File: config.mk
export PLATFORM = ihp-sg13g2
export DESIGN_NAME = bit_serial_adder
export DESIGN_NICKNAME = d
export VERILOG_FILES = /design/src/rtl/bit_serial_adder.sv
export SDC_FILE = /design/constraint.sdc
export NUM_CORES = 1
export LEC_CHECK = 0
export ABC_AREA = 1
export ABC_CLOCK_PERIOD_IN_PS = 1900
export BUFFER_PORTS_ARGS = -buffer_cell sg13g2_buf_2
export CAP_MARGIN = 20
export CORE_MARGIN = 22
export CORE_UTILIZATION = 59
export CTS_CLUSTER_DIAMETER = 60
export DETAILED_ROUTE_END_ITERATION = 10
export PLACE_DENSITY = 0.95
export SETUP_SLACK_MARGIN = 0.3
export SYNTH_ARGS = -nofsm -noshare
export SYNTH_HDL_FRONTEND = slang
export SYNTH_SLANG_ARGS = --single-unit
File: constraint.sdc
create_clock -name clk -period 1.9 [get_ports clk]
set_clock_uncertainty 0.1 [all_clocks]
set_input_delay 0 -clock clk [delete_from_list [all_inputs] [get_ports clk]]
set_output_delay 0 -clock clk [all_outputs]
set_load 0.03 [all_outputs]
File: src/rtl/bit_serial_adder.sv
// LSB-first bit-serial adder around a single full-adder cell with a registered carry.
// Operands enter on a valid/ready handshake; {cout,sum} leave on a second handshake.
module bit_serial_adder #(
  parameter int unsigned WIDTH = 8
) (
  input  logic             clk,
  input  logic             rst_n,
  input  logic             in_valid,
  output logic             in_ready,
  input  logic [WIDTH-1:0] op_a,
  input  logic [WIDTH-1:0] op_b,
  input  logic             cin,
  output logic             out_valid,
  input  logic             out_ready,
  output logic [WIDTH-1:0] sum,
  output logic             cout,
  output logic             busy
);

  localparam int unsigned CW = $clog2(WIDTH + 1);
  localparam logic [CW-1:0] LastCnt = CW'(WIDTH - 1);

  typedef enum logic [1:0] {StIdle, StRun, StDone} state_e;

  state_e           st_q, st_d;
  logic [WIDTH-1:0] sha_q, sha_d;
  logic [WIDTH-1:0] shb_q, shb_d;
  logic [WIDTH-1:0] res_q, res_d;
  logic [WIDTH-1:0] sum_q, sum_d;
  logic             carry_q, carry_d;
  logic             cout_q, cout_d;
  logic [CW-1:0]    cnt_q, cnt_d;

  // The single full-adder cell, fed from the shifter LSBs and the carry register.
  logic fa_s, fa_c;
  assign fa_s = sha_q[0] ^ shb_q[0] ^ carry_q;
  assign fa_c = (sha_q[0] & shb_q[0]) | (sha_q[0] & carry_q) | (shb_q[0] & carry_q);

  // New sum bit enters at the MSB so that after WIDTH shifts bit 0 is the first one computed.
  logic [WIDTH-1:0] s_msb, res_shift;
  always_comb begin
    s_msb            = '0;
    s_msb[WIDTH-1]   = fa_s;
    res_shift        = (res_q >> 1) | s_msb;
  end

  always_comb begin
    st_d    = st_q;
    sha_d   = sha_q;
    shb_d   = shb_q;
    res_d   = res_q;
    sum_d   = sum_q;
    carry_d = carry_q;
    cout_d  = cout_q;
    cnt_d   = cnt_q;
    unique case (st_q)
      StIdle: begin
        if (in_valid) begin
          sha_d   = op_a;
          shb_d   = op_b;
          carry_d = cin;
          cnt_d   = '0;
          st_d    = StRun;
        end
      end
      StRun: begin
        sha_d   = sha_q >> 1;
        shb_d   = shb_q >> 1;
        carry_d = fa_c;
        res_d   = res_shift;
        cnt_d   = cnt_q + CW'(1);
        if (cnt_q == LastCnt) begin
          sum_d  = res_shift;
          cout_d = fa_c;
          cnt_d  = cnt_q;
          st_d   = StDone;
        end
      end
      StDone: begin
        if (out_ready) st_d = StIdle;
      end
      default: st_d = StIdle;
    endcase
  end

  always_ff @(posedge clk or negedge rst_n) begin
    if (!rst_n) begin
      st_q    <= StIdle;
      sha_q   <= '0;
      shb_q   <= '0;
      res_q   <= '0;
      sum_q   <= '0;
      carry_q <= 1'b0;
      cout_q  <= 1'b0;
      cnt_q   <= '0;
    end else begin
      st_q    <= st_d;
      sha_q   <= sha_d;
      shb_q   <= shb_d;
      res_q   <= res_d;
      sum_q   <= sum_d;
      carry_q <= carry_d;
      cout_q  <= cout_d;
      cnt_q   <= cnt_d;
    end
  end

  // in_ready is gated by rst_n directly so it drops the instant reset asserts.
  assign in_ready  = rst_n && (st_q == StIdle);
  assign out_valid = (st_q == StDone);
  assign busy      = (st_q != StIdle);
  assign sum       = sum_q;
  assign cout      = cout_q;

endmodule

==> reports/metrics.cfg, run 1 <==
[outcome]
outcome = finished clean

[sta]
worstMarginPinSlew_ns = 0.346
final.min_clock_period_ns = 1.41
post-route-period-util = 0.740
whs_ns = 0.0738
drv_fanout = 0
slew_violations = 0
setup_tns_ns = 0
hold_viol_final = 0
rsz0062_at_grt = no
max_freq_mhz = 711
slew_headroom = 0.862
setup_violations = 0

[finish]
final_net_count = 296
seq_area_mm2 = 0.00191
post-route-util = 0.762
instances_no_fill = 274
drive_above_1_share = 0.157
area_growth_pct = 24.6
fillCellCount = 205
multiInputGateArea_mm2 = 0.00109
antennaDiodeCount = 0

[placed_design]
hpwl_mm = 4.11
place_congestion = 0.473
dp.cells = 244
io_buffer_count = 32

[min_path]
min-delay-start = in_valid
hold_path_end = sha_q[0]
whs_path_depth = 4
hold_class = in2reg

[global_route]
use_metal3 = 0.0924
grt_pass1_vias = 1655
grt_max_degree = 9
use_metal4 = 0.00586
top_usage_layer = Metal2
gr-total-overflow = 0
grt_pass1_wl_mm = 11.4
grt_use_total = 0.0765
metal2_usage = 0.227
antenna_found_initial = 0

[pwr]
power_frac_comb = 0.343
p_seq_frac = 0.547
power_mw = 3.26
p_switching_mw = 1.05
p_sw_frac = 0.322
p_int_mw = 2.21
p_per_area_mw_per_mm2 = 812
clkPwrFrac = 0.110
p_leak_nw = 112
peakVddDrop_uv = 6130

[routing]
wl_per_cell_um = 26.9
vias = 1744
remaining_drc_errors = 0
dr.pass1.iters = 4
ant_nets = 0
drtIter0Drc = 190
routed_wl_mm = 7.38
via_per_inst = 6.36

[logic_synthesis]
synth-simple-area-share = 0.213
yosysWarnings = 1
synth.distinct_cells = 16
synth_nets = 223
synth_comb_area_leader = simple AND/OR/NAND/NOR gates
synth_cells = 202
seq_area_frac_synth = 0.592
ys_ff_latch = 39
synth_xor_area_frac = 0
synth.avg_cell_area_um2 = 16.0
synthMuxAreaShare = 0
synth_area_mm2 = 0.00323
synth-compound-area-share = 0.124

[floorplan]
chipHeight_um = 118
n_tap_cell = 0
initial_core_util = 0.612
dieArea_mm2 = 0.0139
coreArea_mm2 = 0.00527
fp.dieW_um = 118
row_count = 19
io_pins = 33

[clock_network]
cts_root_buf = buf_4
tritoncts = done
cts.hold.buffers_added = 20
clockBufferDepth = 2
clkLatencyLatePin_ns = 0.22
cts.clk_slew.worst_paths_ns = 0.05
cts_setup_buffers = 0
cts-htree-levels = 3
clock-sinks = 39
postCtsResizedCells = 0
cts-buffers-inserted = 9

[worst_setup_path]
reg2reg_depth = 7
critPathCaptureType = register
r2r_start = st_q[1]
slowest_delay_ns = 0.19
required_ns = 1.86
crit_chain = inv_1 > o21ai_1 > inv_1 > buf_1 > buf_1 > nand3_1 > o21ai_1
reg2reg_to = shb_q[3]
path_depth = 7
worstPathArrival_ns = 1.37
crit_family = buffers and inverters
cp_slowest_cell = dfrbpq_1
cp.buffers_inverters = 4
r2r_slack_ns = 0.49
worst-setup-path-type = reg2reg
start_kind = register
cp_max_fo = 7

[flow_run]
maxCapViolations = 0

power groups by stage:
stage | clock [mW] | combinational, mW | sequential, mW
final | 0.360 | 1.12 | 1.78
after global routing | 0.392 | 1.23 | 1.80
after CTS | 0.357 | 1.02 | 1.77
after detailed placement | 0 | 0.960 | 1.78
after global placement | 0 | 0.926 | 1.77
after floorplan | 0 | 0.650 | 1.82
logic make-up (layout without fill, tap and decap cells):
| group | Yosys count | after routing |
|---|---|---|
| AND/OR/NAND/NOR | 86 | 86 |
| AO/OA/AOI/OAI | 44 | 44 |
| flip-flops | 39 | 39 |
| buffers and inverters | 33 | 105 |
cell usage after synthesis (all sizes together):
cell	n	area, um^2
nor3	1	9.07
buf	9	98.0
nor2	13	98.0
dfrbpq	39	1910
nand3	14	127
nand2b	15	136
nor2b	1	9.07
o21ai	31	281
a21oi	13	118
inv	24	131
nand2	42	308
layout by cell type (no fill, tap or decap), drive strengths merged:
cell type,instances
a21oi,13
buf,60
dfrbpq,39
dlygate4sd3,20
inv,25
nand2,42
nand2b,15
nand3,14
nor2,13
nor2b,1
nor3,1
o21ai,31
flip-flops by register name, summed over array words and instances, names as in the netlist:
name / flops
sha_q: 8
shb_q: 8
sum: 8
res_q: 7
cnt_q: 4
st_q: 2
carry_q: 1
cout: 1
metrics by stage:
step	cell area (um^2)	setup slack [ns]
global placement	3560	0.746
finish	4020	0.494
CTS	4020	0.629
detailed placement	3560	0.674
global route	4020	0.395
floorplan	3230	0.947
area by class of cell:
type,instances,area share
Clock inverter,1,0.00135
Multi-Input combinational cell,130,0.270
Sequential cell,39,0.475
Clock buffer,9,0.0325
Timing Repair Buffer,71,0.188
Inverter,24,0.0325
metal layers:
layer   share of wire  wire, um
Metal2           0.55      4040
Metal3           0.36      2670
Metal4          0.091       669
Metal5              0         0
worst min-delay path: cells and delay by family:
| kind | cells | cell delay [ns] |
|---|---|---|
| buffers and inverters | 2 | 0.19 |
| AOI/OAI and AO/OA | 2 | 0.16 |
how the worst max path moves through the flow:
stage / start / endpoint / slack (ns)
2_1_floorplan: st_q[0] / sum[5] / 0.95
3_3_place_gp: st_q[1] / sha_q[3] / 0.75
3_5_place_dp: st_q[0] / sha_q[4] / 0.67
4_1_cts: rst_n / in_ready / 0.63
5_1_grt: st_q[1] / shb_q[3] / 0.39
6_report: st_q[1] / shb_q[3] / 0.49
No activity file was read; power rests on OpenSTA's default activity.
==> run 2: changes to the inputs <==
--- a/config.mk
+++ b/config.mk
@@ -6,14 +6,14 @@
 export NUM_CORES = 1
 export LEC_CHECK = 0
 export ABC_AREA = 1
-export ABC_CLOCK_PERIOD_IN_PS = 1900
+export ABC_CLOCK_PERIOD_IN_PS = 1300
 export BUFFER_PORTS_ARGS = -buffer_cell sg13g2_buf_2
 export CAP_MARGIN = 20
 export CORE_MARGIN = 22
-export CORE_UTILIZATION = 59
+export CORE_UTILIZATION = 55
 export CTS_CLUSTER_DIAMETER = 60
 export DETAILED_ROUTE_END_ITERATION = 10
-export PLACE_DENSITY = 0.95
+export PLACE_DENSITY = 0.93
 export SETUP_SLACK_MARGIN = 0.3
 export SYNTH_ARGS = -nofsm -noshare
 export SYNTH_HDL_FRONTEND = slang
==> constraint.sdc (replaced) <==
create_clock -name clk -period 1.3 [get_ports clk]
set_clock_uncertainty 0.1 [all_clocks]
set_input_delay 0 -clock clk [delete_from_list [all_inputs] [get_ports clk]]
set_output_delay 0 -clock clk [all_outputs]
set_load 0.03 [all_outputs]
==> run 2 against run 1 <==
  * First-iteration DRC count rose by 6.8%
  * Combinational power grew 130%
  * Register-to-register slack worse by 0.34 ns
  * Sequential share of layout area shrank 6.8 points
  * Via count increased by 16%
  * Die area increased by 4.5%
  * Final cell count up 14%
  * Critical path depth shrank 1
  * Global-route usage fell by 0.12 points
  * Hold slack better by 0.12 ns
  * Clock power is 48% higher
  * Maximum frequency rose by 23%
  * Critical path type unchanged
==> reports/metrics.cfg, run 2 (synthesized netlist as in run 1, its figures left out) <==
[routing]
remaining_drc_errors = 0  ; unchanged
routed_wl_mm = 9.84  ; +33%
dr.pass1.iters = 4  ; unchanged
via_per_inst = 6.45  ; +1.3%
metal2_length_mm = 4.95  ; +23%
drtIter0Drc = 203  ; +6.8%
dr_wl_metal4_mm = 1.28  ; +91%
wl_per_cell_um = 31.4  ; +17%
ant_nets = 0  ; unchanged
metal3_length_mm = 3.60  ; +35%
vias = 2019  ; +16%

[sta]
max_freq_mhz = 875  ; +23%
fin_ws_ns = 0.157  ; -0.337 ns
rsz0062_at_grt = yes
setup_violations = 0  ; unchanged
whs_ns = 0.196  ; +0.122 ns
drv_fanout = 0  ; unchanged
worstMarginPinSlew_ns = 0.225  ; -0.121 ns
setup_tns_ns = 0  ; unchanged
final.min_clock_period_ns = 1.14  ; -0.263 ns
slew_headroom = 0.910  ; +0.0483
post-route-period-util = 0.879  ; +0.139
slew_violations = 0  ; unchanged
hold_viol_final = 0  ; unchanged

[floorplan]
io_pins = 33  ; unchanged
n_tap_cell = 0  ; unchanged
chipHeight_um = 121  ; +2.2%
fp.dieW_um = 121  ; +2.2%
initial_core_util = 0.559  ; -0.0525
dieArea_mm2 = 0.0145  ; +4.5%
coreArea_mm2 = 0.00577  ; +9.4%
row_count = 20  ; +1

[worst_setup_path]
slowest_delay_ns = 0.22  ; +0.03 ns
start_kind = register
crit_family = simple AND/OR/NAND/NOR gates
cp_max_fo = 4  ; -3
worst-setup-path-type = reg2reg
critPathCaptureType = register
cp_common_cell = buf_1
cp_slowest_cell = dfrbpq_2
worstPathArrival_ns = 1.15  ; -0.22 ns
cp.buffers_inverters = 2  ; -2
crit_chain = buf_1 > nand2_2 > buf_1 > nor3_2 > nand3_1 > nand2_1
required_ns = 1.30  ; -0.56 ns

[min_path]
hold_class = reg2reg

[clock_network]
clkLatencyLatePin_ns = 0.23  ; about the same
cts-htree-levels = 3  ; unchanged
cts-buffers-inserted = 9  ; unchanged
cts_root_buf = buf_4
clockBufferDepth = 2  ; unchanged
clock-sinks = 39  ; unchanged
tritoncts = done
cts.clk_slew.worst_paths_ns = 0.04  ; about the same

[placed_design]
place_congestion = 0.461  ; -2.5%
io_buffer_count = 32  ; unchanged
hpwl_mm = 4.21  ; +2.3%
dp_worst_setup_slack_ns = 0.176  ; -0.498 ns

[global_route]
grt_use_total = 0.0753  ; -0.00117
grt_pass1_wl_mm = 11.7  ; +3.0%
grt_pass1_vias = 1737  ; +5.0%
gr-total-overflow = 0  ; unchanged
grt_max_degree = 9  ; unchanged
antenna_found_initial = 0  ; unchanged

[finish]
fillCellCount = 167  ; -19%
most-common-layout-cells = buf_2 (43), dfrbpq_1 (34), o21ai_1 (31), nand2_1 (30), buf_1 (30)
drive_above_1_share = 0.332  ; +0.175
final_net_count = 335  ; +13%
area_growth_pct = 46.1
antennaDiodeCount = 0  ; unchanged
final_common_cell = buf_2

[pwr]
peakVddDrop_uv = 14400  ; +140%
p_leak_nw = 122  ; +9.0%
p_per_area_mw_per_mm2 = 1230  ; +52%
power_mw = 5.82  ; +78%

[outcome]
outcome = finished clean

[flow_run]
maxCapViolations = 0  ; unchanged

run 2: worst register-to-register path, delay by kind of cell, from the launching register on:
kind / cells / stage delay, ns
AND/OR/NAND/NOR: 4 / 0.50
flip-flops: 1 / 0.22
buffers and inverters: 2 / 0.20
run 2: area by class of cell:
class / instances / area (um^2) / share of cell area
Clock buffer: 9 / 131 / 0.0277
Clock inverter: 1 / 5.44 / 0.00116
Inverter: 24 / 143 / 0.0304
Multi-Input combinational cell: 130 / 1190 / 0.253
Sequential cell: 39 / 1920 / 0.407
Timing Repair Buffer: 110 / 1320 / 0.280
run 2: worst paths after layout:
path	end	cells past startpoint	slack [ns]	start
max in group asynchronous	st_q[1]	4	0.41	rst_n
worst min-delay path	sum[0]	2	0.20	sum[0]
min in group asynchronous	sum[1]	2	0.29	rst_n
worst min register to register	sum[0]	2	0.20	sum[0]
worst max register to register	sum[7]	6	0.16	st_q[0]
worst max-delay path	sum[7]	6	0.16	st_q[0]
run 2: power breakdown:
part	internal, mW	switching, mW	total, mW
registers	2.42	0.244	2.67
logic	1.16	1.45	2.61
clock network	0.256	0.277	0.533
total	3.84	1.98	5.82
run 2: metrics by stage:
step	std cells	cell area, um^2	util
2_1_floorplan	202	3230	-
3_3_place_gp	247	3580	0.620
3_5_place_dp	247	3580	0.620
4_1_cts	285	4140	0.717
5_1_grt	313	4710	0.817
6_report	313	4710	0.817
run 2: timing repair:
item | CTS | global route
resized for setup | 16 | 64
setup endpoints to repair | 32 | 37
setup buffers | 8 | 28
hold endpoints to repair | 21 | 0
pin swaps | 4 | 19
hold buffers | 20 | 0
run 2: metal layers:
layer,global-route usage,vias up,part of all wire
Metal1,-,900,-
Metal2,0.225,941,0.50
Metal3,0.0932,178,0.37
Metal4,0.000670,0,0.13
Metal5,0,-,0
==> run 3: changes to the inputs <==
--- a/config.mk
+++ b/config.mk
@@ -10,10 +10,10 @@
 export BUFFER_PORTS_ARGS = -buffer_cell sg13g2_buf_2
 export CAP_MARGIN = 20
 export CORE_MARGIN = 22
-export CORE_UTILIZATION = 55
+export CORE_UTILIZATION = 30
 export CTS_CLUSTER_DIAMETER = 60
 export DETAILED_ROUTE_END_ITERATION = 10
-export PLACE_DENSITY = 0.93
+export PLACE_DENSITY = 0.61
 export SETUP_SLACK_MARGIN = 0.3
 export SYNTH_ARGS = -nofsm -noshare
 export SYNTH_HDL_FRONTEND = slang
==> run 3 against run 2 <==
  * Sequential power down 3%
  * Count of clock-buffer cells in the layout did not move
  * Hold slack got worse by 0.0070 ns
  * Clock power fell by 1%
  * Sequential share of layout area grew 4.7 points
  * Routed wire length decreased by 38%
  * Critical path depth unchanged
  * Total power decreased by 18%
  * Global-route usage shrank 3.6 points
  * Design area shrank 11%
  * Register-to-register slack gained 0.15 ns
  * Non-clock buffer count down 27
==> reports/metrics.cfg, run 3 (synthesized netlist as in run 1, its figures left out) <==
[outcome]
outcome = finished clean

[sta]
slew_violations = 0  ; unchanged
slew_headroom = 0.907  ; -0.00325
drv_fanout = 0  ; unchanged
rsz0062_at_grt = yes
setup_violations = 0  ; unchanged
worstMarginPinSlew_ns = 0.233  ; +0.00814 ns
setup_tns_ns = 0  ; unchanged
post-route-period-util = 0.767  ; -0.112
fin_ws_ns = 0.303  ; +0.146 ns
whs_ns = 0.189  ; -0.00702 ns
hold_viol_final = 0  ; unchanged
final.min_clock_period_ns = 0.997  ; -0.146 ns
max_freq_mhz = 1000  ; +15%

[routing]
via_per_inst = 5.29  ; -18%
dr.pass1.iters = 5  ; +1
wl_per_cell_um = 21.2  ; -33%
remaining_drc_errors = 0  ; unchanged
routed_wl_mm = 6.07  ; -38%
vias = 1513  ; -25%
drtIter0Drc = 65  ; -68%
ant_nets = 0  ; unchanged

[global_route]
grt_use_total = 0.0395  ; -0.0358
grt_max_degree = 9  ; unchanged
grt_pass1_vias = 1549  ; -11%
grt_pass1_wl_mm = 9.22  ; -21%
antenna_found_initial = 0  ; unchanged
gr-total-overflow = 0  ; unchanged

[pwr]
p_switching_mw = 1.38  ; -30%
p_leak_nw = 416  ; +240%
p_per_area_mw_per_mm2 = 1130  ; -8.7%
p_seq_frac = 0.545  ; +0.086
p_sw_frac = 0.291  ; -0.0482
p_int_mw = 3.36  ; -13%
clkPwrFrac = 0.111  ; +0.019
peakVddDrop_uv = 8560  ; -41%
power_frac_comb = 0.344  ; -0.106

[finish]
seq_area_mm2 = 0.00191  ; -0.38%
final_net_count = 308  ; -8.1%
fillCellCount = 680  ; +310%
multiInputGateArea_mm2 = 0.00110  ; -7.3%
instances_no_fill = 286  ; -8.6%
antennaDiodeCount = 0  ; unchanged
area_growth_pct = 30.4
most-common-layout-cells = nand2_1 (38), dfrbpq_1 (38), buf_2 (36), o21ai_1 (31), inv_1 (22)
drive_above_1_share = 0.217  ; -0.115

[worst_setup_path]
reg2reg_to = cnt_q[2]
crit_family = simple AND/OR/NAND/NOR gates
path_depth = 6  ; unchanged
reg2reg_depth = 6  ; unchanged
cp_max_fo = 5  ; +1
slowest_delay_ns = 0.22  ; about the same
cp.buffers_inverters = 2  ; unchanged
required_ns = 1.31  ; about the same
r2r_start = st_q[0]
worstPathArrival_ns = 1.01  ; -0.14 ns
cp-startpoint = st_q[0]
r2r_slack_ns = 0.30  ; +0.15 ns
critPathCaptureType = register
start_kind = register
worst-setup-path-type = reg2reg
crit_end = cnt_q[2]
cp_slowest_cell = dfrbpq_2
crit_chain = inv_2 > nor2_2 > buf_1 > nand2_1 > a21oi_1 > nand2b_1

[min_path]
whs_path_depth = 2  ; unchanged
hold_class = reg2reg

[floorplan]
row_count = 27  ; +35%
dieArea_mm2 = 0.0218  ; +50%
fp.dieW_um = 148  ; +22%
n_tap_cell = 0  ; unchanged
initial_core_util = 0.306  ; -0.253
chipHeight_um = 148  ; +22%
coreArea_mm2 = 0.0105  ; +83%
io_pins = 33  ; unchanged

[placed_design]
hpwl_mm = 4.31  ; +2.5%
dp.cells = 247  ; unchanged
place_congestion = 0.476  ; +3.3%
dp_worst_setup_slack_ns = 0.216  ; +0.0397 ns
io_buffer_count = 32  ; unchanged

[clock_network]
tritoncts = done
cts-buffers-inserted = 9  ; unchanged
cts.clk_slew.worst_paths_ns = 0.04  ; about the same
clkLatencyLatePin_ns = 0.23  ; about the same
cts_root_buf = buf_4
cts-htree-levels = 3  ; unchanged
clock-sinks = 39  ; unchanged
clockBufferDepth = 2  ; unchanged

[flow_run]
maxCapViolations = 0  ; unchanged

run 3: tightest hold or removal path, stage by stage (launching register included):
cell and delay [ns]:
dfrbpq_1 0.18, nand2_1 0.04, o21ai_1 0.04
run 3: layout make-up:
type                    count  area share
flip-flops and latches     39       0.455
clock buffers               9      0.0310
multi-input cells         130       0.263
repair buffers             83       0.218
clock inverters             1     0.00129
inverters                  24      0.0323
run 3: power groups by stage:
stage / clock [mW] / combinational, mW / sequential (mW)
2_1_floorplan: 0 / 0.950 / 2.66
4_1_cts: 0.545 / 1.52 / 2.57
6_report: 0.527 / 1.63 / 2.58
5_1_grt: 0.604 / 1.83 / 2.62
3_3_place_gp: 0 / 1.41 / 2.59
3_5_place_dp: 0 / 1.41 / 2.60
run 3: routing by layer:
metal	vias up	GRT usage	wire, um	part of all wire
Metal3	10	0.0587	2440	0.40
Metal5	-	0	0	0
Metal4	0	0	70	0.012
Metal2	653	0.105	3560	0.59
Metal1	850	-	-	-
run 3: repair_timing:
item	CTS	global route
hold buffers	20	0
setup endpoints to repair	24	28
gates resized for setup	7	18
endpoints found under the hold margin	20	0
pin swaps	1	5
setup buffers	5	4
run 3: worst min path at each step:
stage	from	to	slack (ns)
2_1_floorplan	rst_n	carry_q	-0.003
3_3_place_gp	op_a[7]	sha_q[7]	0.08
3_5_place_dp	op_a[7]	sha_q[7]	0.08
4_1_cts	res_q[3]	res_q[3]	0.19
5_1_grt	sum[0]	sum[0]	0.21
6_report	sum[0]	sum[0]	0.19
run 3: metrics by stage:
| step | power (mW) | util | area [um^2] |
|---|---|---|---|
| finish | 4.74 | 0.399 | 4210 |
| global route | 5.06 | 0.399 | 4210 |
| CTS | 4.64 | 0.389 | 4100 |
| detailed placement | 4.01 | 0.340 | 3580 |
| global placement | 3.99 | 0.340 | 3580 |
| floorplan | 3.61 | - | 3230 |
